[src/rtl/pattern_sequencer_if.sv]
// Control and raster bundle between the board-side controls and the pattern sequencer.
// master = control source (buttons/config), slave = sequencer.
interface pattern_sequencer_if;
  logic        auto_en;
  logic        pause;
  logic        step_req;
  logic [3:0]  mode;
  logic [10:0] hcnt;
  logic [11:0] vcnt;
  logic        de;
  logic        frame_start;
  logic        mode_change;

  modport master (
    output auto_en, pause, step_req,
    input  mode, hcnt, vcnt, de, frame_start, mode_change
  );

  modport slave (
    input  auto_en, pause, step_req,
    output mode, hcnt, vcnt, de, frame_start, mode_change
  );
endinterface

[src/rtl/pattern_sequencer.sv]
// Raster timing plus test-pattern mode control; the mode only changes on frame
// boundaries so the downstream pattern generator never tears a frame.
module pattern_sequencer #(
  parameter int H_TOTAL         = 2200,
  parameter int V_TOTAL         = 1125,
  parameter int H_ACTIVE        = 1920,
  parameter int V_ACTIVE        = 1080,
  parameter int FRAMES_PER_MODE = 60,
  parameter int NUM_MODES       = 4
) (
  input logic               clk,
  input logic               rst_n,
  pattern_sequencer_if.slave bus
);

  typedef enum logic [1:0] {MANUAL, AUTO, PAUSED} state_t;

  // Totals beyond what the counter widths can express are clamped to the width.
  localparam logic [10:0] H_LAST     = 11'((H_TOTAL > 2048) ? 2047 : H_TOTAL - 1);
  localparam logic [11:0] V_LAST     = 12'((V_TOTAL > 4096) ? 4095 : V_TOTAL - 1);
  localparam logic [11:0] H_ACT      = 12'((H_ACTIVE > 2048) ? 2048 : H_ACTIVE);
  localparam logic [12:0] V_ACT      = 13'((V_ACTIVE > 4096) ? 4096 : V_ACTIVE);
  localparam logic [7:0]  FPM_LAST   = 8'(FRAMES_PER_MODE - 1);
  localparam logic [3:0]  MODE_LAST  = 4'(NUM_MODES - 1);

  state_t      state;
  logic [10:0] hcnt;
  logic [11:0] vcnt;
  logic [7:0]  fcnt;
  logic [3:0]  mode;
  logic        step_pending;
  logic        de;
  logic        frame_start;
  logic        mode_change;

  logic [10:0] h_nxt;
  logic [11:0] v_nxt;
  logic [3:0]  mode_nxt;
  logic        fb;
  logic        step_now;
  logic        auto_fire;

  always_comb begin
    // NOTE: every combinational output gets a default first, so no path can infer a latch.
    h_nxt     = hcnt + 11'd1;
    v_nxt     = vcnt;
    fb        = 1'b0;
    if (hcnt == H_LAST) begin
      h_nxt = '0;
      if (vcnt == V_LAST) begin
        v_nxt = '0;
        fb    = 1'b1;
      end else begin
        v_nxt = vcnt + 12'd1;
      end
    end
    // A request arriving exactly on the boundary cycle counts toward that boundary.
    step_now  = step_pending | bus.step_req;
    auto_fire = (state == AUTO) && bus.auto_en && !bus.pause && (fcnt == FPM_LAST);
    mode_nxt  = (mode == MODE_LAST) ? 4'd0 : mode + 4'd1;
  end

  always_ff @(posedge clk or negedge rst_n) begin
    if (!rst_n) begin
      state        <= MANUAL;
      hcnt         <= '0;
      vcnt         <= '0;
      fcnt         <= '0;
      mode         <= '0;
      step_pending <= 1'b0;
      de           <= 1'b0;
      frame_start  <= 1'b0;
      mode_change  <= 1'b0;
    end else begin
      // NOTE: sequential state uses non-blocking assignment so all registers update together.
      hcnt        <= h_nxt;
      vcnt        <= v_nxt;
      // Decoded from the next counter values so they line up with the hcnt/vcnt they describe.
      de          <= ({1'b0, h_nxt} < H_ACT) && ({1'b0, v_nxt} < V_ACT);
      frame_start <= (h_nxt == '0) && (v_nxt == '0);
      mode_change <= 1'b0;

      if (!fb) begin
        step_pending <= step_now;
      end else begin
        step_pending <= 1'b0;
        unique case (state)
          MANUAL: begin
            if (bus.auto_en) begin
              state <= AUTO;
              fcnt  <= '0;
            end
          end
          AUTO: begin
            if (!bus.auto_en) begin
              state <= MANUAL;
              fcnt  <= '0;
            end else if (bus.pause) begin
              state <= PAUSED;
              if (step_now) fcnt <= '0;
            end else if (auto_fire || step_now) begin
              fcnt <= '0;
            end else begin
              fcnt <= fcnt + 8'd1;
            end
          end
          PAUSED: begin
            if (!bus.auto_en) begin
              state <= MANUAL;
              fcnt  <= '0;
            end else if (!bus.pause) begin
              state <= AUTO;
            end
          end
          default: state <= MANUAL;
        endcase
        // Auto-advance and a pending step on the same boundary still move by one.
        if (step_now || auto_fire) begin
          mode        <= mode_nxt;
          mode_change <= 1'b1;
        end
      end
    end
  end

  assign bus.mode        = mode;
  assign bus.hcnt        = hcnt;
  assign bus.vcnt        = vcnt;
  assign bus.de          = de;
  assign bus.frame_start = frame_start;
  assign bus.mode_change = mode_change;

endmodule

[src/flat_wrapper.sv]
// flat-port wrapper written by rule: the top's interface ports become plain ports
module pattern_sequencer_flat 
#(
  parameter int H_TOTAL         = 2200,
  parameter int V_TOTAL         = 1125,
  parameter int H_ACTIVE        = 1920,
  parameter int V_ACTIVE        = 1080,
  parameter int FRAMES_PER_MODE = 60,
  parameter int NUM_MODES       = 4
)
  (clk, rst_n, bus_auto_en, bus_pause, bus_step_req, bus_mode, bus_hcnt, bus_vcnt, bus_de, bus_frame_start, bus_mode_change);
  pattern_sequencer_if bus_i ();
  input logic clk;
  input logic rst_n;
  input wire logic [$bits(bus_i.auto_en)-1:0] bus_auto_en;
  input wire logic [$bits(bus_i.pause)-1:0] bus_pause;
  input wire logic [$bits(bus_i.step_req)-1:0] bus_step_req;
  output wire logic [$bits(bus_i.mode)-1:0] bus_mode;
  output wire logic [$bits(bus_i.hcnt)-1:0] bus_hcnt;
  output wire logic [$bits(bus_i.vcnt)-1:0] bus_vcnt;
  output wire logic [$bits(bus_i.de)-1:0] bus_de;
  output wire logic [$bits(bus_i.frame_start)-1:0] bus_frame_start;
  output wire logic [$bits(bus_i.mode_change)-1:0] bus_mode_change;
  assign bus_i.auto_en = bus_auto_en;
  assign bus_i.pause = bus_pause;
  assign bus_i.step_req = bus_step_req;
  assign bus_mode = bus_i.mode;
  assign bus_hcnt = bus_i.hcnt;
  assign bus_vcnt = bus_i.vcnt;
  assign bus_de = bus_i.de;
  assign bus_frame_start = bus_i.frame_start;
  assign bus_mode_change = bus_i.mode_change;
  pattern_sequencer #(.H_TOTAL(H_TOTAL), .V_TOTAL(V_TOTAL), .H_ACTIVE(H_ACTIVE), .V_ACTIVE(V_ACTIVE), .FRAMES_PER_MODE(FRAMES_PER_MODE), .NUM_MODES(NUM_MODES)) u_core (.clk(clk), .rst_n(rst_n), .bus(bus_i));
endmodule
[config.mk]
export PLATFORM = asap7
export DESIGN_NAME = pattern_sequencer_flat
export DESIGN_NICKNAME = d
export VERILOG_FILES = /design/src/rtl/pattern_sequencer_if.sv /design/src/rtl/pattern_sequencer.sv /design/src/flat_wrapper.sv
export SDC_FILE = /design/constraint.sdc
export NUM_CORES = 1
export LEC_CHECK = 0
export BUFFER_PORTS_ARGS = -buffer_cell BUFx2_ASAP7_75t_R
export CORE_MARGIN = 2.5
export CORE_UTILIZATION = 45
export CORNER = BC
export DETAILED_ROUTE_END_ITERATION = 16
export HOLD_SLACK_MARGIN = 8.0
export PLACE_DENSITY_LB_ADDON = 0.3
export SYNTH_ARGS = -nofsm -noshare
export SYNTH_HDL_FRONTEND = slang
export SYNTH_SLANG_ARGS = --single-unit
export TNS_END_PERCENT = 20
[constraint.sdc]
# times in ps, capacitances in fF
create_clock -name clk -period 213 [get_ports clk]
set_clock_uncertainty 10 [all_clocks]
set_input_delay 63.9 -clock clk [delete_from_list [all_inputs] [get_ports clk]]
set_output_delay 63.9 -clock clk [all_outputs]
set_load 2 [all_outputs]
[asap7_excerpts/config.mk]
# Excerpt of asap7/config.mk
# The design's config.mk overrides what is set with ?=.
export DONT_USE_CELLS          = *x1p*_ASAP7* *xp*_ASAP7*
export DONT_USE_CELLS          += SDF* ICG*
export IO_PLACER_H             ?= M4
export IO_PLACER_V             ?= M5
export MIN_ROUTING_LAYER       ?= M2
export MIN_CLK_ROUTING_LAYER   ?= M4
export MAX_ROUTING_LAYER       ?= M7
[asap7_excerpts/tech.lef]
# Excerpt of asap7/lef/asap7_tech_1x_201209.lef
LAYER M2
  TYPE ROUTING ;
  DIRECTION HORIZONTAL ;
  WIDTH 0.018 ;
  PITCH 0.045 0.036 ;
END M2
LAYER M3
  TYPE ROUTING ;
  DIRECTION VERTICAL ;
  PITCH 0.036 ;
  WIDTH 0.018 ;
END M3
LAYER M4
  TYPE ROUTING ;
  DIRECTION HORIZONTAL ;
  PITCH 0.048 ;
  WIDTH 0.024 ;
END M4
LAYER M5
  TYPE ROUTING ;
  DIRECTION VERTICAL ;
  PITCH 0.048 ;
  WIDTH 0.024 ;
END M5
LAYER M6
  TYPE ROUTING ;
  DIRECTION HORIZONTAL ;
  PITCH 0.064 ;
  WIDTH 0.032 ;
END M6
LAYER M7
  TYPE ROUTING ;
  DIRECTION VERTICAL ;
  PITCH 0.064 ;
  WIDTH 0.032 ;
  TYPE ROUTING ;
  DIRECTION VERTICAL ;
END M7
# Excerpt of asap7/lef/asap7sc7p5t_28_R_1x_220121a.lef
SITE asap7sc7p5t
  CLASS CORE ;
  SIZE 0.054 BY 0.270 ;
END asap7sc7p5t
[asap7_excerpts/setRC.tcl]
# Excerpt of asap7/setRC.tcl
# kohm/um and fF/um, for estimates until the routed wires are extracted.
set_layer_rc -layer M2 -resistance 4.62311E-02 -capacitance 1.84542E-01
set_layer_rc -layer M3 -resistance 3.63251E-02 -capacitance 1.53955E-01
set_layer_rc -layer M4 -resistance 2.03083E-02 -capacitance 1.89434E-01
set_layer_rc -layer M5 -resistance 1.93005E-02 -capacitance 1.71593E-01
set_layer_rc -layer M6 -resistance 1.18619E-02 -capacitance 1.76146E-01
set_layer_rc -layer M7 -resistance 1.25311E-02 -capacitance 1.47030E-01
set_wire_rc -signal -resistance 3.23151E-02 -capacitance 1.73323E-01
set_wire_rc -clock -resistance 5.13971E-02 -capacitance 1.44549E-01
[asap7_excerpts/cells.lib]
/* Excerpt of the cell library that the flow read, with its values unchanged. Cells: for some kinds
   of gate, the type with the most total area after synthesis of the first run. It also covers part
   of the worst setup path after layout of the first run. Delay tables are given for some arcs of
   that path, cut to the rows and columns near its slews and loads. Further tables are examples,
   with their first few index points only. Units and nominal conditions, the same in each file, are
   given once. Other cells, attributes and tables are omitted. */
/* asap7/lib/NLDM/asap7sc7p5t_INVBUF_RVT_FF_nldm_220122.lib.gz */
library (asap7sc7p5t_INVBUF_RVT_FF_nldm_211120) {
  delay_model : table_lookup;
  capacitive_load_unit (1,ff);
  leakage_power_unit : "1pW";
  time_unit : "1ps";
  voltage_unit : "1V";
  nom_temperature : 0;
  nom_voltage : 0.77;
  operating_conditions (PVT_0P77V_0C) {
    process : 1;
    temperature : 0;
    voltage : 0.77;
  }
  cell (INVx1_ASAP7_75t_R) {
    area : 0.04374;
    leakage_power () {
      value : 32.6162;
    }
    pin (Y) {
      direction : output;
      function : "!A";
      max_capacitance : 46.08;
    }
    pin (A) {
      direction : input;
      capacitance : 0.683716;
      rise_capacitance : 0.683678;
      fall_capacitance : 0.683716;
    }
  }
}
/* asap7/lib/NLDM/asap7sc7p5t_SIMPLE_RVT_FF_nldm_211120.lib.gz */
library (asap7sc7p5t_SIMPLE_RVT_FF_nldm_250407) {
  lu_table_template (delay_template_7x7) {
    variable_1 : input_net_transition;
    variable_2 : total_output_net_capacitance;
  }
  cell (AND3x1_ASAP7_75t_R) {
    area : 0.08748;
    cell_leakage_power : 64.4823;
    leakage_power () {
      value : 64.4823;
    }
    pin (Y) {
      direction : output;
      function : "(A * B * C)";
      max_capacitance : 46.08;
    }
    pin (A) {
      direction : input;
      capacitance : 0.653322;
      rise_capacitance : 0.652422;
      fall_capacitance : 0.653322;
    }
    pin (B) {
      direction : input;
      capacitance : 0.612447;
      rise_capacitance : 0.612447;
      fall_capacitance : 0.601276;
    }
    pin (C) {
      direction : input;
      capacitance : 0.645417;
      rise_capacitance : 0.645417;
      fall_capacitance : 0.633478;
    }
  }
  cell (AND4x1_ASAP7_75t_R) {
    area : 0.10206;
    pin (Y) {
      direction : output;
      function : "(A * B * C * D)";
      max_capacitance : 46.08;
      timing () {
        related_pin : "A";
        timing_sense : positive_unate;
        timing_type : combinational;
        cell_rise (delay_template_7x7) {
          index_1 ("5, 10");
          index_2 ("0.72, 1.44");
          values ( \
            "19.0343, 21.9196", \
            "20.1919, 23.0759" \
          );
        }
      }
    }
    pin (A) {
      direction : input;
      capacitance : 0.65759;
      rise_capacitance : 0.656388;
      fall_capacitance : 0.65759;
    }
    pin (B) {
      direction : input;
      capacitance : 0.613859;
      rise_capacitance : 0.613859;
      fall_capacitance : 0.603316;
    }
    pin (C) {
      direction : input;
      capacitance : 0.612111;
      rise_capacitance : 0.612111;
      fall_capacitance : 0.600632;
    }
    pin (D) {
      direction : input;
      capacitance : 0.630056;
      rise_capacitance : 0.630056;
      fall_capacitance : 0.617848;
    }
  }
  cell (OR2x6_ASAP7_75t_R) {
    area : 0.17496;
    pin (Y) {
      direction : output;
      function : "(A) + (B)";
      max_capacitance : 184.32;
      timing () {
        related_pin : "A";
        timing_sense : positive_unate;
        timing_type : combinational;
        cell_fall (delay_template_7x7) {
          index_1 ("20, 40");
          index_2 ("2.88, 5.76");
          values ( \
            "22.7195, 24.7226", \
            "27.9957, 30.0541" \
          );
        }
      }
    }
    pin (A) {
      direction : input;
      capacitance : 1.11296;
      rise_capacitance : 1.11296;
      fall_capacitance : 1.11205;
    }
    pin (B) {
      direction : input;
      capacitance : 1.10821;
      rise_capacitance : 1.08337;
      fall_capacitance : 1.10821;
    }
  }
  cell (XNOR2x2_ASAP7_75t_R) {
    area : 0.16038;
    cell_leakage_power : 154.365;
    leakage_power () {
      value : 154.365;
    }
    pin (Y) {
      direction : output;
      function : "(A * B) + (!A * !B)";
      max_capacitance : 92.16;
      timing () {
        related_pin : "A";
        timing_sense : non_unate;
        timing_type : combinational;
        cell_rise (delay_template_7x7) {
          index_1 ("5, 10");
          index_2 ("1.44, 2.88, 5.76");
          values ( \
            "20.7353, 23.0027, 27.0735", \
            "21.8907, 24.1635, 28.2302" \
          );
        }
      }
    }
    pin (A) {
      direction : input;
      capacitance : 1.08224;
      rise_capacitance : 1.07583;
      fall_capacitance : 1.08224;
    }
    pin (B) {
      direction : input;
      capacitance : 1.01434;
      rise_capacitance : 1.01434;
      fall_capacitance : 0.918217;
    }
  }
}
/* asap7/lib/NLDM/asap7sc7p5t_SEQ_RVT_FF_nldm_220123.lib */
library (asap7sc7p5t_SEQ_RVT_FF_nldm_220123) {
  lu_table_template (delay_template_7x7) {
    variable_1 : input_net_transition;
    variable_2 : total_output_net_capacitance;
  }
  power_lut_template (passive_power_template_7x1) {
    variable_1 : input_transition_time;
  }
  cell (DFFASRHQNx1_ASAP7_75t_R) {
    area : 0.37908;
    leakage_power () {
      value : 190.671;
    }
    pin (QN) {
      direction : output;
      function : "IQN";
      max_capacitance : 46.08;
      timing () {
        related_pin : "CLK";
        timing_sense : non_unate;
        timing_type : rising_edge;
        cell_fall (delay_template_7x7) {
          index_1 ("20, 40");
          index_2 ("2.88, 5.76");
          values ( \
            "51.0991, 60.73", \
            "55.2367, 64.8754" \
          );
        }
      }
    }
    pin (CLK) {
      direction : input;
      capacitance : 0.503152;
      rise_capacitance : 0.503152;
      fall_capacitance : 0.502958;
      internal_power () {
        when : "(!D * !RESETN * !SETN * !QN)";
        rise_power (passive_power_template_7x1) {
          index_1 ("5, 10");
          values ( \
            "0.3345, 0.32966" \
          );
        }
      }
    }
    pin (D) {
      direction : input;
      capacitance : 0.623429;
      rise_capacitance : 0.623429;
      fall_capacitance : 0.620511;
    }
    pin (RESETN) {
      direction : input;
      capacitance : 0.802909;
      rise_capacitance : 0.802909;
      fall_capacitance : 0.800303;
    }
    pin (SETN) {
      direction : input;
      capacitance : 1.16446;
      rise_capacitance : 1.16211;
      fall_capacitance : 1.16446;
    }
    ff (IQN,IQNN) {
      clear : "!SETN";
      clocked_on : "CLK";
      next_state : "!D";
      preset : "!RESETN";
    }
  }
}
* Yosys cells after proc, flatten, opt, wreduce, memory -nomap -nowiden
Index checks and enable logic that the tools add are counted.
** Cells by class
- Add/subtract/negate cells :: 4
- $lt $le $gt $ge :: 2
- Equal/unequal tests :: 11
- Multiplexer cells :: 22
- Bitwise logic cells :: 1
- Reductions and logical operators :: 14
** Operator list (number)
- 2-to-1 mux 8 bit :: 6
- 2-to-1 mux 12 bit :: 2
- one-hot mux 8 bit (3 select lines) :: 1
- adder 12 x 1 -> 12 bit (second input constant) :: 1
- == test 12 x 11 -> 1 bit (second input constant) :: 1
- zero test 12 bit :: 1
- less-than comparator 12 x 11 -> 1 bit (second input constant) :: 1
- adder 11 x 1 -> 11 bit (second input constant) :: 1
- == test 11 bit (second input constant) :: 1
- zero test 11 bit :: 1
- less-than comparator 11 bit (second input constant) :: 1
- 2-to-1 mux 11 bit :: 1
- 2-to-1 mux 2 bit :: 5
- adder 8 x 1 -> 8 bit (second input constant) :: 1
- == test 8 x 6 -> 1 bit (second input constant) :: 1
- != test 3 bit (second input constant) :: 2
- one-hot mux 2 bit (3 select lines) :: 1
- logical AND 1 bit :: 5
- 2-to-1 mux 1 bit :: 5
- AND reduction 5 bit :: 1
- adder 4 x 1 -> 4 bit (second input constant) :: 1
- == test 4 x 2 -> 1 bit (second input constant) :: 1
- 2-to-1 mux 4 bit :: 1
- != test 2 bit (second input constant) :: 2
- other kinds (10) :: 10
** Word-level totals
- Bits in registers :: 41
- Input bits :: 5
- Output and inout port bits :: 30
- Word-level logic and storage cells :: 63

* Depth between registers and ports, before layout
Gate-level depths: netlist of the first run.
- Depth after elaboration :: 9
- Gate-level depth with buffers :: 8
- Mapped depth without buffers :: 6

* Least setup slack after synthesis of the first run
Ideal clock, no wire load.
- Path type :: register -> register
- From :: reg u_core.hcnt[0] (netlist: u_core.bus.hcnt[0])
- To :: reg u_core.de (netlist: u_core.bus.de)
- Library setup time :: 14.8 ps
- Data arrival time :: 216.4 ps
- Required time :: 188.2 ps
- Setup slack :: -28.3 ps
- Stages on the path, launching flop included :: 8
- Path buffers :: 1
- Period minus slack after synthesis :: 241.3 ps
- Cell sequence :: DFFASRHQNx1 OR4x1 BUFx6f OR3x2 OR3x2 XNOR2x2 AND4x1 OA222x2
** Between the ends
- Cells in the longest elaborated chain, start to end :: 4
- Elaborated cells between the ends (all ways) :: 7
- Those cells by class :: add/sub: 1; order compare: 2; eq/ne: 1; mux: 2; reduce/logical: 1
** Ends and longest elaborated chain
- start, declared :: line pattern_sequencer.sv:27 : logic [10:0] hcnt;
- start signal, assigned :: line pattern_sequencer.sv:76 : hcnt <= h_nxt;
- adder 11 x 1 -> 11 bit / == test 11 bit (equally long branches) :: line pattern_sequencer.sv:45, pattern_sequencer.sv:48
- 2-to-1 mux 11 bit / 2-to-1 mux 12 bit (equally long branches) :: line pattern_sequencer.sv:48 : if (hcnt == H_LAST) begin
- less-than comparator 11 bit / less-than comparator 12 x 11 -> 1 bit (equally long branches) :: line pattern_sequencer.sv:79 : de <= ({1'b0, h_nxt} < H_ACT) && ({1'b0, v_nxt} < V_ACT);
- logical AND 1 bit (*) :: line pattern_sequencer.sv:79
- end signal, assigned :: line pattern_sequencer.sv:79
- end, declared :: line pattern_sequencer.sv:32 : logic de;
Every way passes the cells marked *; elsewhere a longest branch is shown, timed or not.
A chain may end at the register's enable or synchronous reset.

* Worst setup path after layout of the first run
- From :: reg u_core.vcnt[2] (netlist: u_core.bus.vcnt[2])
- To :: reg u_core.de (netlist: u_core.bus.de)
** Between the ends
- Cells in the longest elaborated chain, start to end :: 5
- Elaborated cells between the ends (all ways) :: 6
- Those cells by class :: add/sub: 1; order compare: 1; eq/ne: 1; mux: 2; reduce/logical: 1
** Ends and longest elaborated chain
- start, declared :: line pattern_sequencer.sv:28 : logic [11:0] vcnt;
- start signal, assigned :: line pattern_sequencer.sv:77 : vcnt <= v_nxt;
- adder 12 x 1 -> 12 bit / == test 12 x 11 -> 1 bit (equally long branches) :: line pattern_sequencer.sv:54, pattern_sequencer.sv:50
- 2-to-1 mux 12 bit :: line pattern_sequencer.sv:50 : if (vcnt == V_LAST) begin
- 2-to-1 mux 12 bit (*) :: line pattern_sequencer.sv:48
- less-than comparator 12 x 11 -> 1 bit (*) :: line pattern_sequencer.sv:79
- logical AND 1 bit (*) :: line pattern_sequencer.sv:79
Marks and branches as above.

* Cells and area after synthesis of the first run, for the excerpt's cell types
** Instances and area
- DFFASRHQNx1 :: number 41, area of all instances 15.542 µm²
- XNOR2x2 :: number 16, area of all instances 2.566 µm²
- INVx1 :: number 44, area of all instances 1.925 µm²
- AND3x1 :: number 12, area of all instances 1.050 µm²
- AND4x1 :: number 7, area of all instances 0.714 µm²
- other types (33) :: number 111, area of all instances 11.926 µm²
- all cells :: number 231, area of all instances 33.724 µm²

* Worst setup path after layout of the first run, arc by arc
With extracted wires. A load is pins plus wire; the timer also models wire resistance, so a delay can differ from the table's value at that load.
** Start of the path
- Path type :: register -> register
- Clock arrival at the launching flip-flop :: 39.8 ps
** Arcs
- DFFASRHQNx1 :: pins CLK -> QN, edge in and out rise -> fall, input wire delay 0.0 ps, input transition 28.4 ps, fanout 3, output load 3.28 fF, cell delay 54.0 ps, output arrival 93.7 ps
- OR4x2 :: pins B -> Y, edge in and out fall -> fall, input wire delay 0.4 ps, input transition 29.7 ps, fanout 4, output load 4.58 fF, cell delay 41.0 ps, output arrival 135.1 ps
- OR2x6 :: pins A -> Y, edge in and out fall -> fall, input wire delay 1.0 ps, input transition 22.0 ps, fanout 2, output load 1.47 fF, cell delay 22.3 ps, output arrival 158.4 ps
- OR3x2 :: pins A -> Y, edge in and out fall -> fall, input wire delay 0.1 ps, input transition 6.8 ps, fanout 1, output load 1.22 fF, cell delay 22.7 ps, output arrival 181.2 ps
- XNOR2x2 :: pins A -> Y, edge in and out fall -> rise, input wire delay 0.1 ps, input transition 9.4 ps, fanout 2, output load 1.47 fF, cell delay 21.8 ps, output arrival 203.0 ps
- AND4x1 :: pins A -> Y, edge in and out rise -> rise, input wire delay 0.1 ps, input transition 8.9 ps, fanout 1, output load 0.65 fF, cell delay 19.7 ps, output arrival 222.8 ps
- OA222x2 :: pins C1 -> Y, edge in and out rise -> rise, input wire delay 0.0 ps, input transition 9.9 ps, fanout 1, output load 0.69 fF, cell delay 24.6 ps, output arrival 247.4 ps
** End of the path
- Data arrival time :: 247.4 ps
- Required time :: 229.5 ps
- Setup slack :: -17.9 ps

==> results of run 1 <==
[through the flow]
stage / setup WS (ps) / hold WS, ps / instance area, um2
5_1_grt: -21.8 / 27.4 / 48.2
2_1_floorplan: -28.3 / 30.7 / 35.5
4_1_cts: -18.1 / 29.1 / 47.0
6_report: -17.9 / 29.7 / 48.2
3_5_place_dp: -17.4 / 36.7 / 45.2
3_3_place_gp: -15.8 / 35.5 / 45.2
[power by group through the flow]
stage	logic [mW]	clock network (mW)	registers (mW)
after floorplan	0.00973	0	0.181
after global placement	0.0193	0	0.182
after detailed placement	0.0193	0	0.182
after CTS	0.0193	0.165	0.176
after global routing	0.0213	0.176	0.176
final	0.0197	0.163	0.176
[critical path, delay by kind of cell, from the launching register on]
| kind | cells | cell delay, ps |
|---|---|---|
| xor+xnor | 1 | 22 |
| simple gates | 4 | 106 |
| compound gates | 1 | 25 |
| flops | 1 | 54 |
[synthesized netlist by cell type (all sizes together) (3+ instances only)]
master / instances
INV: 48
DFFASRHQN: 41
OR3: 18
XNOR2: 16
AND3: 12
AND2: 11
AO21: 9
OR2: 9
NOR2: 8
OR4: 8
AND4: 7
AOI21: 6
NAND2: 6
AND5: 5
BUF: 5
NOR3: 3
OA21: 3
OAI21: 3
[cells by family (layout without fill, tap and decap cells)]
group                     Yosys count  count (layout)  share of synthesized area [%]
xor gates and xnor gates           17              17                           8.08
and+or+nand+nor                    89              89                           27.2
AOI/OAI and AO/OA                  30              30                           10.3
other                               1              41                          0.130
buffers and inverters              53             165                           8.17
DFF                                41              41                           46.1
[sequential cells by signal, indices dropped and copies added (netlist names)]
register                flops
u_core.state                2
u_core.bus.hcnt            11
u_core.bus.mode             4
u_core.fcnt                 8
u_core.bus.mode_change      1
u_core.step_pending         1
u_core.bus.vcnt            12
u_core.bus.de               1
u_core.bus.frame_start      1
[worst paths after layout]
kind	start	to	slack [ps]	depth (start not counted)
worst max-delay path	u_core.bus.vcnt[2]$_DFF_PN0_	u_core.bus.de$_DFF_PN0_	-18	6
worst min-delay path	bus_auto_en	u_core.state[0]$_DFFE_PN0P_	30	2
worst max register to register	u_core.bus.vcnt[2]$_DFF_PN0_	u_core.bus.de$_DFF_PN0_	-18	6
worst min register to register	u_core.fcnt[3]$_DFFE_PN0P_	u_core.fcnt[3]$_DFFE_PN0P_	42	2
max in group asynchronous	rst_n	u_core.bus.mode[0]$_DFFE_PN0P_	128	1
min in group asynchronous	rst_n	u_core.bus.vcnt[2]$_DFF_PN0_	34	1
[routing by layer]
| layer | track usage [%] | vias up |
|---|---|---|
| M7 | 0 | - |
| M5 | 1.21 | 0 |
| M2 | 9.99 | 1376 |
| M1 | - | 1023 |
| M4 | 2.37 | 25 |
| M6 | 0 | 0 |
| M3 | 10.2 | 111 |
[final cells by class]
class / count / area (um2)
Tap cell: 62 / 1.81
Clock inverter: 1 / 0.0729
Fill cell: 374 / 23.6
Inverter: 48 / 2.36
Clock buffer: 6 / 0.598
Timing Repair Buffer: 110 / 10.1
Tie cell: 41 / 1.79
Multi-Input combinational cell: 136 / 16.0
Sequential cell: 41 / 15.5
[timing repair]
action,CTS,global route
setup endpoints to repair,16,21
setup buffers,8,2
pin swaps,7,5
gates resized for setup,13,31
hold endpoints to repair,0,0
==> summary.txt, run 1 <==
Pwr
  – Sequential share of power: 49.0%
  – Power density over the cells: 7430 nW/um2
  – Switch Pwr: 0.113 mW
  – Power share of the combinational group: 5.5%
  – Tot Pwr: 0.358 mW
  – Leak Pwr: 34.4 nW
  – Sw frac: 31.4%
  – Peak VDD IR: 4.03 mV
  – Clock share of power: 45.5%
  – Internal power: 0.246 mW

Worst setup path
  – CP arrival: 247 ps
  – CP max-delay cell: DFFASRHQNx1
  – Maximum fanout along the worst path: 4
  – CP endpoint kind: register
  – Critical Path Max Stage Delay: 54 ps
  – WS Path Type: reg2reg
  – Critical Path RT: 230 ps
  – Cell chain of the critical path: OR4x2 > OR2x6 > OR3x2 > XNOR2x2 > AND4x1 > OA222x2
  – Worst setup SP type: register

Outcome
  – Failing checks: setup timing
  – Status: complete, but fails checks

Die
  – Starting Density: 46.9%
  – Io pins: 35
  – Die ar.: 186 um2
  – Die H: 13.7 um
  – Core area: 71.9 um2
  – Die W: 13.7 um
  – Rows: 31

Synth
  – Synth Flop Type: DFFASRHQNx1
  – Synth area leader: DFFASRHQNx1
  – Ys Warns: 1
  – Post-synthesis sequential area ratio: 46.1%
  – Top-area cell type share of the netlist area: 46.1%
  – Synth Cell Area: 33.7 um2
  – Number of synthesized register bits: 41
  – Post-Syn Instances: 231
  – Top area cells in the synthesized netlist: DFFASRHQNx1, XNOR2x2, INVx1
  – Distinct cells, synth: 38
  – Post-synth ARST share: 100%
  – Synth Area per Inst: 0.146 um2

Cells and area
  – Share of cells above drive strength 1: 49.6%
  – Fin util: 67.1%
  – Cell Count, Final, Fillers Out: 445
  – Number of antenna diodes: 0
  – Most common cell after layout, fill and taps aside: BUFx3
  – Area Overhead vs Synth: 43.0%
  – Nets: 388
  – Commonest non-fill, non-tap cells in the layout: BUFx3, DFFASRHQNx1, TIEHIx1

Detailed routing
  – TritonRoute pass-1 iters: 4
  – Vias: 2,535
  – Wl on M2: 251 um
  – Routed len/inst: 1.63 um
  – M3 routed WL: 376 um
  – DRT iter0 DRCs: 66
  – Detail Route M4 WL: 77 um
  – Total Wirelength: 726 um
  – Top Layer Used: M5
  – Via density: 5.70
  – Routed Antenna Nets: 0
  – Drc violations: 0

STA
  – Setup-failing EPs final: 9
  – Fin crit share: 108%
  – Worst Max-Slew Pin Slew: 135 ps
  – Final Hold Vio Count: 0
  – Min setup slack post-route: -17.9 ps
  – Worst rel slew slack: 57.7%
  – Max Slew Vio Count: 0
  – Setup_tns: -58.6 ps
  – RSZ-0062 raised after global routing: true
  – Max Freq: 4330 MHz
  – Fin crit period: 231 ps

Global route
  – Vias in the first global route: 2,507
  – Largest net degree at the start of global routing: 42
  – GR Util All Layers: 4.91%
  – First-pass GRT wire length: 1.18 mm
  – Global route overflow: 0

Placement
  – Placer Congestion: 0.576
  – Number of I/O port buffers: 34
  – Detail Placement HPWL: 565 um
  – Dpl cells: 428

CTS
  – Reg clk slew, reported paths: 29 ps
  – CTS HTree Levels: 2
  – Clock Tree Root: BUFx2
  – Worst skew pair latency: 40 ps
  – Clk sinks: 41
  – CTS tree: done
  – Hold bufs inserted after CTS: 0
  – Num CTS Buffers: 5
  – Max clock buf depth: 2

Hold path
  – Worst hold-check path type: in2reg

Flow run
  – Max-cap violations: 0
Note: power is estimated with default switching activity, not from simulation.
==> inputs of run 2 (changes only) <==
- CORE_MARGIN: 2.5 -> 1
- CTS_CLUSTER_DIAMETER: default -> 30
- PLACE_DENSITY: default -> 0.68
- PLACE_DENSITY_LB_ADDON: 0.3 -> default
==> summary.txt, run 2 (synthesized netlist as in run 1, its figures left out) <==
Placement
  – Pre-CTS setup slack: -24.5 ps (-7.10 ps)
  – Number of I/O port buffers: 34 (unchanged)
  – Dpl cell area: 45.1 um2 (-0.26%)
  – Detail Placement HPWL: 491 um (-13%)
  – Placer Congestion: 0.570 (-1.1%)

STA
  – Fin crit period: 232 ps (+0.693 ps)
  – Max Freq: 4320 MHz (-0.30%)
  – Setup_tns: -110 ps (-51.0 ps)
  – Setup-failing EPs final: 13 (+4)
  – Min setup slack post-route: -18.6 ps (-0.693 ps)
  – Final Hold Vio Count: 0 (unchanged)
  – RSZ-0062 raised after global routing: true
  – Max Slew Vio Count: 0 (unchanged)
  – Worst Max-Slew Pin Slew: 72.7 ps (-62.6 ps)
  – Worst rel slew slack: 77.3% (+20 points)
  – Fin crit share: 109% (+0.33 points)

Worst setup path
  – CP max-delay cell: DFFASRHQNx1
  – Worst reg-to-reg setup slack: -19 ps (about the same)
  – Worst setup SP type: register
  – Maximum fanout along the worst path: 5 (+1)
  – Critical Path RT: 231 ps (about the same)
  – Cell chain of the critical path: OR4x1 > OR2x4 > OR3x2 > XNOR2x2 > AND4x1 > OA222x2
  – RR Startpoint: u_core.bus.vcnt[3]$_DFF_PN0_
  – R2R Path End: u_core.bus.de$_DFF_PN0_
  – CP arrival: 249 ps (+2 ps)
  – Critical Path Max Stage Delay: 47 ps (-7 ps)
  – Path depth of the worst reg2reg path: 6 (unchanged)
  – CP Launch Point: u_core.bus.vcnt[3]$_DFF_PN0_
  – WS Path Type: reg2reg
  – CP endpoint kind: register
  – Setup crit end: u_core.bus.de$_DFF_PN0_

Pwr
  – Peak VDD IR: 2.81 mV (-30%)
  – Clock share of power: 42.8% (-2.7 points)
  – Sw frac: 35.5% (+4.1 points)
  – Sequential share of power: 50.7% (+1.7 points)
  – Power density over the cells: 7160 nW/um2 (-3.7%)
  – Tot Pwr: 0.346 mW (-3.5%)
  – Power share of the combinational group: 6.4% (+0.9 points)
  – Switch Pwr: 0.123 mW (+9.0%)
  – Leak Pwr: 34.3 nW (-0.39%)
  – Internal power: 0.223 mW (-9.2%)

Outcome
  – Status: complete, but fails checks
  – Failing checks: setup timing

CTS
  – CTS tree: done
  – Clk sinks: 41 (unchanged)
  – Clock Tree Root: BUFx2
  – Worst skew pair latency: 41 ps (about the same)
  – CTS HTree Levels: 2 (unchanged)
  – Num CTS Buffers: 5 (unchanged)
  – Max clock buf depth: 2 (unchanged)
  – Hold bufs inserted after CTS: 0 (unchanged)
  – Reg clk slew, reported paths: 30 ps (about the same)

Detailed routing
  – Vias: 2,543 (+0.32%)
  – TritonRoute pass-1 iters: 4 (unchanged)
  – Drc violations: 0 (unchanged)
  – Routed len/inst: 1.41 um (-14%)
  – Top Layer Used: M5
  – Total Wirelength: 627 um (-14%)
  – Via density: 5.70 (about the same)
  – M3 routed WL: 306 um (-19%)
  – Routed Antenna Nets: 0 (unchanged)
  – DRT iter0 DRCs: 40 (-39%)
  – Wl on M2: 249 um (-0.80%)
  – Detail Route M4 WL: 47 um (-39%)

Cells and area
  – Most common cell after layout, fill and taps aside: BUFx3
  – Share of cells above drive strength 1: 49.0% (-0.65 points)
  – Fin util: 67.3% (+0.14 points)
  – Commonest non-fill, non-tap cells in the layout: BUFx3, DFFASRHQNx1, TIEHIx1
  – Final instance area: 48.3 um2 (+0.21%)
  – Top reg by flops: u_core.bus.vcnt
  – Max FFs per register: 12 (unchanged)
  – Area Overhead vs Synth: 43.3%
  – Nets: 388 (unchanged)
  – Number of antenna diodes: 0 (unchanged)
  – Filler cell count: 397 (+6.1%)
  – Largest registers: u_core.bus.vcnt: 12 flops, u_core.bus.hcnt: 11 flops, u_core.fcnt: 8 flops

Global route
  – GR Util All Layers: 7.15% (+2.2 points)
  – Largest net degree at the start of global routing: 42 (unchanged)
  – Vias in the first global route: 2,406 (-4.0%)
  – First-pass GRT wire length: 1.05 mm (-11%)
  – Global route overflow: 0 (unchanged)

Die
  – Core area: 71.9 um2 (unchanged)
  – Die H: 10.7 um (-22%)
  – Die W: 10.7 um (-22%)
  – Io pins: 35 (unchanged)
  – Rows: 31 (unchanged)
  – Starting Density: 46.9% (unchanged)
  – Die ar.: 114 um2 (-39%)

Hold path
  – Worst hold-check path type: in2async

Flow run
  – Max-cap violations: 0 (unchanged)
==> run 2: per-stage QoR <==
step | std cells | hold slack (ps)
finish | 446 | 17.4
global route | 446 | 19.5
CTS | 443 | 21.3
detailed placement | 426 | 36.3
global placement | 426 | 35.6
floorplan | 271 | 30.7
==> run 2: worst max-delay path, delay by kind of cell (launching register included) <==
family	cells	cell delay, ps
and+or+nand+nor	4	115
DFF	1	47
AOI/OAI and AO/OA	1	25
xor gates and xnor gates	1	22
==> run 2: repair_timing <==
action	4_1_cts	5_1_grt
setup endpoints to repair	14	21
pin swaps	12	8
gates cloned	0	0
setup buffers	9	3
gates resized for setup	20	21
==> run 2: worst min-delay path by stage <==
stage                     cells after the start  slack (ps)                      endpoint                         start
final                                         2          17  u_core.bus.vcnt[6]$_DFF_PN0_                         rst_n
after CTS                                     2          21  u_core.bus.vcnt[7]$_DFF_PN0_                         rst_n
after detailed placement                      1          36  u_core.bus.hcnt[0]$_DFF_PN0_  u_core.bus.hcnt[0]$_DFF_PN0_
after global placement                        1          36  u_core.bus.hcnt[0]$_DFF_PN0_  u_core.bus.hcnt[0]$_DFF_PN0_
after global routing                          2          20  u_core.bus.vcnt[6]$_DFF_PN0_                         rst_n
after floorplan                               0          31  u_core.bus.hcnt[0]$_DFF_PN0_  u_core.bus.hcnt[0]$_DFF_PN0_
==> run 2: final cells by class <==
| cell class | count | area (um2) | area share (%) |
|---|---|---|---|
| clock buffers | 5 | 0.365 | 0.754 |
| inverters | 48 | 2.30 | 4.77 |
| multi-input cells | 136 | 16.0 | 33.1 |
| flip-flops and latches | 41 | 15.5 | 32.2 |
| well taps | 62 | 1.81 | 3.74 |
| tie cells | 41 | 1.79 | 3.71 |
| clock inverters | 3 | 0.262 | 0.543 |
| repair buffers | 110 | 10.3 | 21.3 |
==> run 2: layer usage <==
metal  GRT usage [%]  vias to the layer above
M1                 -                     1023
M2              16.0                     1374
M5              2.40                        0
M3              14.2                      121
M7                 0                        -
M4              2.42                       25
M6                 0                        0
==> run 2: power by group through the flow <==
stage / clock network, mW / logic (mW) / registers [mW]
6_report: 0.148 / 0.0223 / 0.175
5_1_grt: 0.160 / 0.0240 / 0.176
4_1_cts: 0.153 / 0.0221 / 0.175
3_5_place_dp: 0 / 0.0219 / 0.181
3_3_place_gp: 0 / 0.0219 / 0.181
2_1_floorplan: 0 / 0.00973 / 0.181
==> inputs of run 3 (changes only) <==
- CORE_ASPECT_RATIO: default -> 0.9
- CTS_BUF_LIST: default -> BUFx4_ASAP7_75t_R BUFx8_ASAP7_75t_R BUFx16f_ASAP7_75t_R
==> summary.txt, run 3 (synthesized netlist as in run 1, its figures left out) <==
Worst setup path
  – CP Launch Point: u_core.bus.vcnt[2]$_DFF_PN0_
  – CP arrival: 251 ps (about the same)
  – Worst reg-to-reg setup slack: -19 ps (about the same)
  – Setup crit end: u_core.bus.de$_DFF_PN0_
  – Worst setup SP type: register
  – CP endpoint kind: register
  – Path depth of the worst reg2reg path: 6 (unchanged)
  – RR Startpoint: u_core.bus.vcnt[2]$_DFF_PN0_
  – Critical Path RT: 232 ps (about the same)
  – WS Path Type: reg2reg
  – Maximum fanout along the worst path: 4 (-1)
  – R2R Path End: u_core.bus.de$_DFF_PN0_

Placement
  – Pre-CTS setup slack: -19.0 ps (+5.42 ps)
  – Dpl cell area: 44.9 um2 (-0.45%)
  – Detail Placement HPWL: 499 um (+1.8%)
  – Placer Congestion: 0.573 (+0.54%)
  – Dpl cells: 423 (-0.70%)
  – Number of I/O port buffers: 34 (unchanged)

CTS
  – CTS HTree Levels: 2 (unchanged)
  – Clock Tree Root: BUFx4
  – Reg clk slew, reported paths: 18 ps (-12 ps)
  – Hold bufs inserted after CTS: 0 (unchanged)
  – Worst skew pair latency: 42 ps (about the same)
  – Max clock buf depth: 2 (unchanged)
  – CTS tree: done
  – Num CTS Buffers: 5 (unchanged)
  – Clk sinks: 41 (unchanged)

Die
  – Rows: 30 (-3.2%)
  – Starting Density: 45.9% (-1.0 points)
  – Die ar.: 114 um2 (about the same)
  – Core area: 73.5 um2 (+2.3%)
  – Die H: 10.2 um (-4.2%)
  – Io pins: 35 (unchanged)
  – Die W: 11.1 um (+4.4%)

STA
  – RSZ-0062 raised after global routing: true
  – Setup_tns: -75.9 ps (+33.8 ps)
  – Worst rel slew slack: 57.6% (-20 points)
  – Fin crit share: 109% (+0.15 points)
  – Final Hold Vio Count: 0 (unchanged)
  – Fin crit period: 232 ps (+0.327 ps)
  – Max Freq: 4310 MHz (-0.14%)
  – Max Slew Vio Count: 0 (unchanged)
  – Worst Max-Slew Pin Slew: 136 ps (+62.8 ps)
  – Setup-failing EPs final: 11 (-2)
  – Min setup slack post-route: -18.9 ps (-0.327 ps)

Pwr
  – Internal power: 0.280 mW (+25%)
  – Power share of the combinational group: 5.1% (-1.3 points)
  – Power density over the cells: 8180 nW/um2 (+14%)
  – Sw frac: 28.1% (-7.4 points)
  – Sequential share of power: 45.3% (-5.4 points)
  – Tot Pwr: 0.389 mW (+13%)
  – Peak VDD IR: 3.09 mV (+10%)
  – Clock share of power: 49.7% (+6.9 points)
  – Leak Pwr: 33.2 nW (-3.3%)
  – Switch Pwr: 0.109 mW (-11%)

Detailed routing
  – Vias: 2,571 (+1.1%)
  – Via density: 5.88 (+3.2%)
  – DRT iter0 DRCs: 81 (+100%)
  – TritonRoute pass-1 iters: 3 (-1)
  – Routed Antenna Nets: 0 (unchanged)
  – Drc violations: 0 (unchanged)
  – Routed len/inst: 1.49 um (+6.1%)
  – Total Wirelength: 652 um (+4.0%)

Flow run
  – Max-cap violations: 0 (unchanged)

Cells and area
  – Number of antenna diodes: 0 (unchanged)
  – Nets: 381 (-1.8%)
  – Area Overhead vs Synth: 41.2%
  – Cell Count, Final, Fillers Out: 437 (-2.0%)
  – Share of cells above drive strength 1: 48.3% (-0.68 points)
  – Total area of sequential cells: 15.5 um2 (unchanged)
  – Largest registers: u_core.bus.vcnt: 12 flops, u_core.bus.hcnt: 11 flops, u_core.fcnt: 8 flops
  – Commonest non-fill, non-tap cells in the layout: BUFx3, DFFASRHQNx1, TIEHIx1
  – Multi-input gate area: 16.0 um2 (+0.27%)
  – Max FFs per register: 12 (unchanged)
  – Final instance area: 47.6 um2 (-1.5%)
  – Most common cell after layout, fill and taps aside: BUFx3
  – Top reg by flops: u_core.bus.vcnt
  – Filler cell count: 396 (-0.25%)

Global route
  – First-pass GRT wire length: 1.07 mm (+1.6%)
  – Global route overflow: 0 (unchanged)
  – GR Util All Layers: 7.30% (+0.16 points)
  – Vias in the first global route: 2,475 (+2.9%)
  – Largest net degree at the start of global routing: 42 (unchanged)

Hold path
  – Worst hold-check path type: in2async

Outcome
  – Failing checks: setup timing
  – Status: complete, but fails checks
run 3: final cells by class:
class                           count  share of cell area (%)
Clock inverter                      1                   0.122
Clock buffer                        7                    1.81
Tap cell                           60                    3.67
Tie cell                           41                    3.77
Sequential cell                    41                    32.6
Timing Repair Buffer              103                    19.6
Multi-Input combinational cell    136                    33.6
Inverter                           48                    4.72
run 3: per-stage QoR:
step	util [%]	hold slack [ps]
after floorplan	-	30.7
after global placement	61.1	36.6
after detailed placement	61.1	37.3
after CTS	63.7	36.7
after global routing	64.8	37.9
final	64.8	34.5
run 3: power groups by stage:
stage / registers [mW] / clock network [mW] / logic [mW]
global placement: 0.182 / 0 / 0.0194
finish: 0.176 / 0.193 / 0.0197
global route: 0.176 / 0.205 / 0.0212
floorplan: 0.181 / 0 / 0.00973
detailed placement: 0.182 / 0 / 0.0194
CTS: 0.176 / 0.196 / 0.0196
run 3: layer usage:
metal  up-vias  routed length, um  GRT usage (%)
M1        1010                  -              -
M2        1422                258           16.6
M3         114                320           14.6
M4          25                 52           2.17
M5           0                 20           2.25
M6           0                  0              0
M7           -                  0              0
run 3: worst max-delay path, stage by stage, from the launching register on:
cell and delay [ps]:
DFFASRHQNx1 52, OR4x1 40, NOR2x1 14, AND5x2 33, OA211x2 22, AND4x1 22, OA222x2 25
run 3: worst min-delay path by stage:
stage                                     to
2_1_floorplan   u_core.bus.hcnt[0]$_DFF_PN0_
3_3_place_gp    u_core.bus.hcnt[0]$_DFF_PN0_
3_5_place_dp    u_core.bus.hcnt[0]$_DFF_PN0_
4_1_cts         u_core.bus.vcnt[6]$_DFF_PN0_
5_1_grt        u_core.bus.hcnt[10]$_DFF_PN0_
6_report       u_core.bus.hcnt[10]$_DFF_PN0_
run 3: timing repair:
item                                    in CTS  in global routing
gates resized for setup                     16                 17
setup buffers                                3                  4
pin swaps                                   12                  9
gates cloned                                 0                  0
endpoints found under the setup margin      20                 21
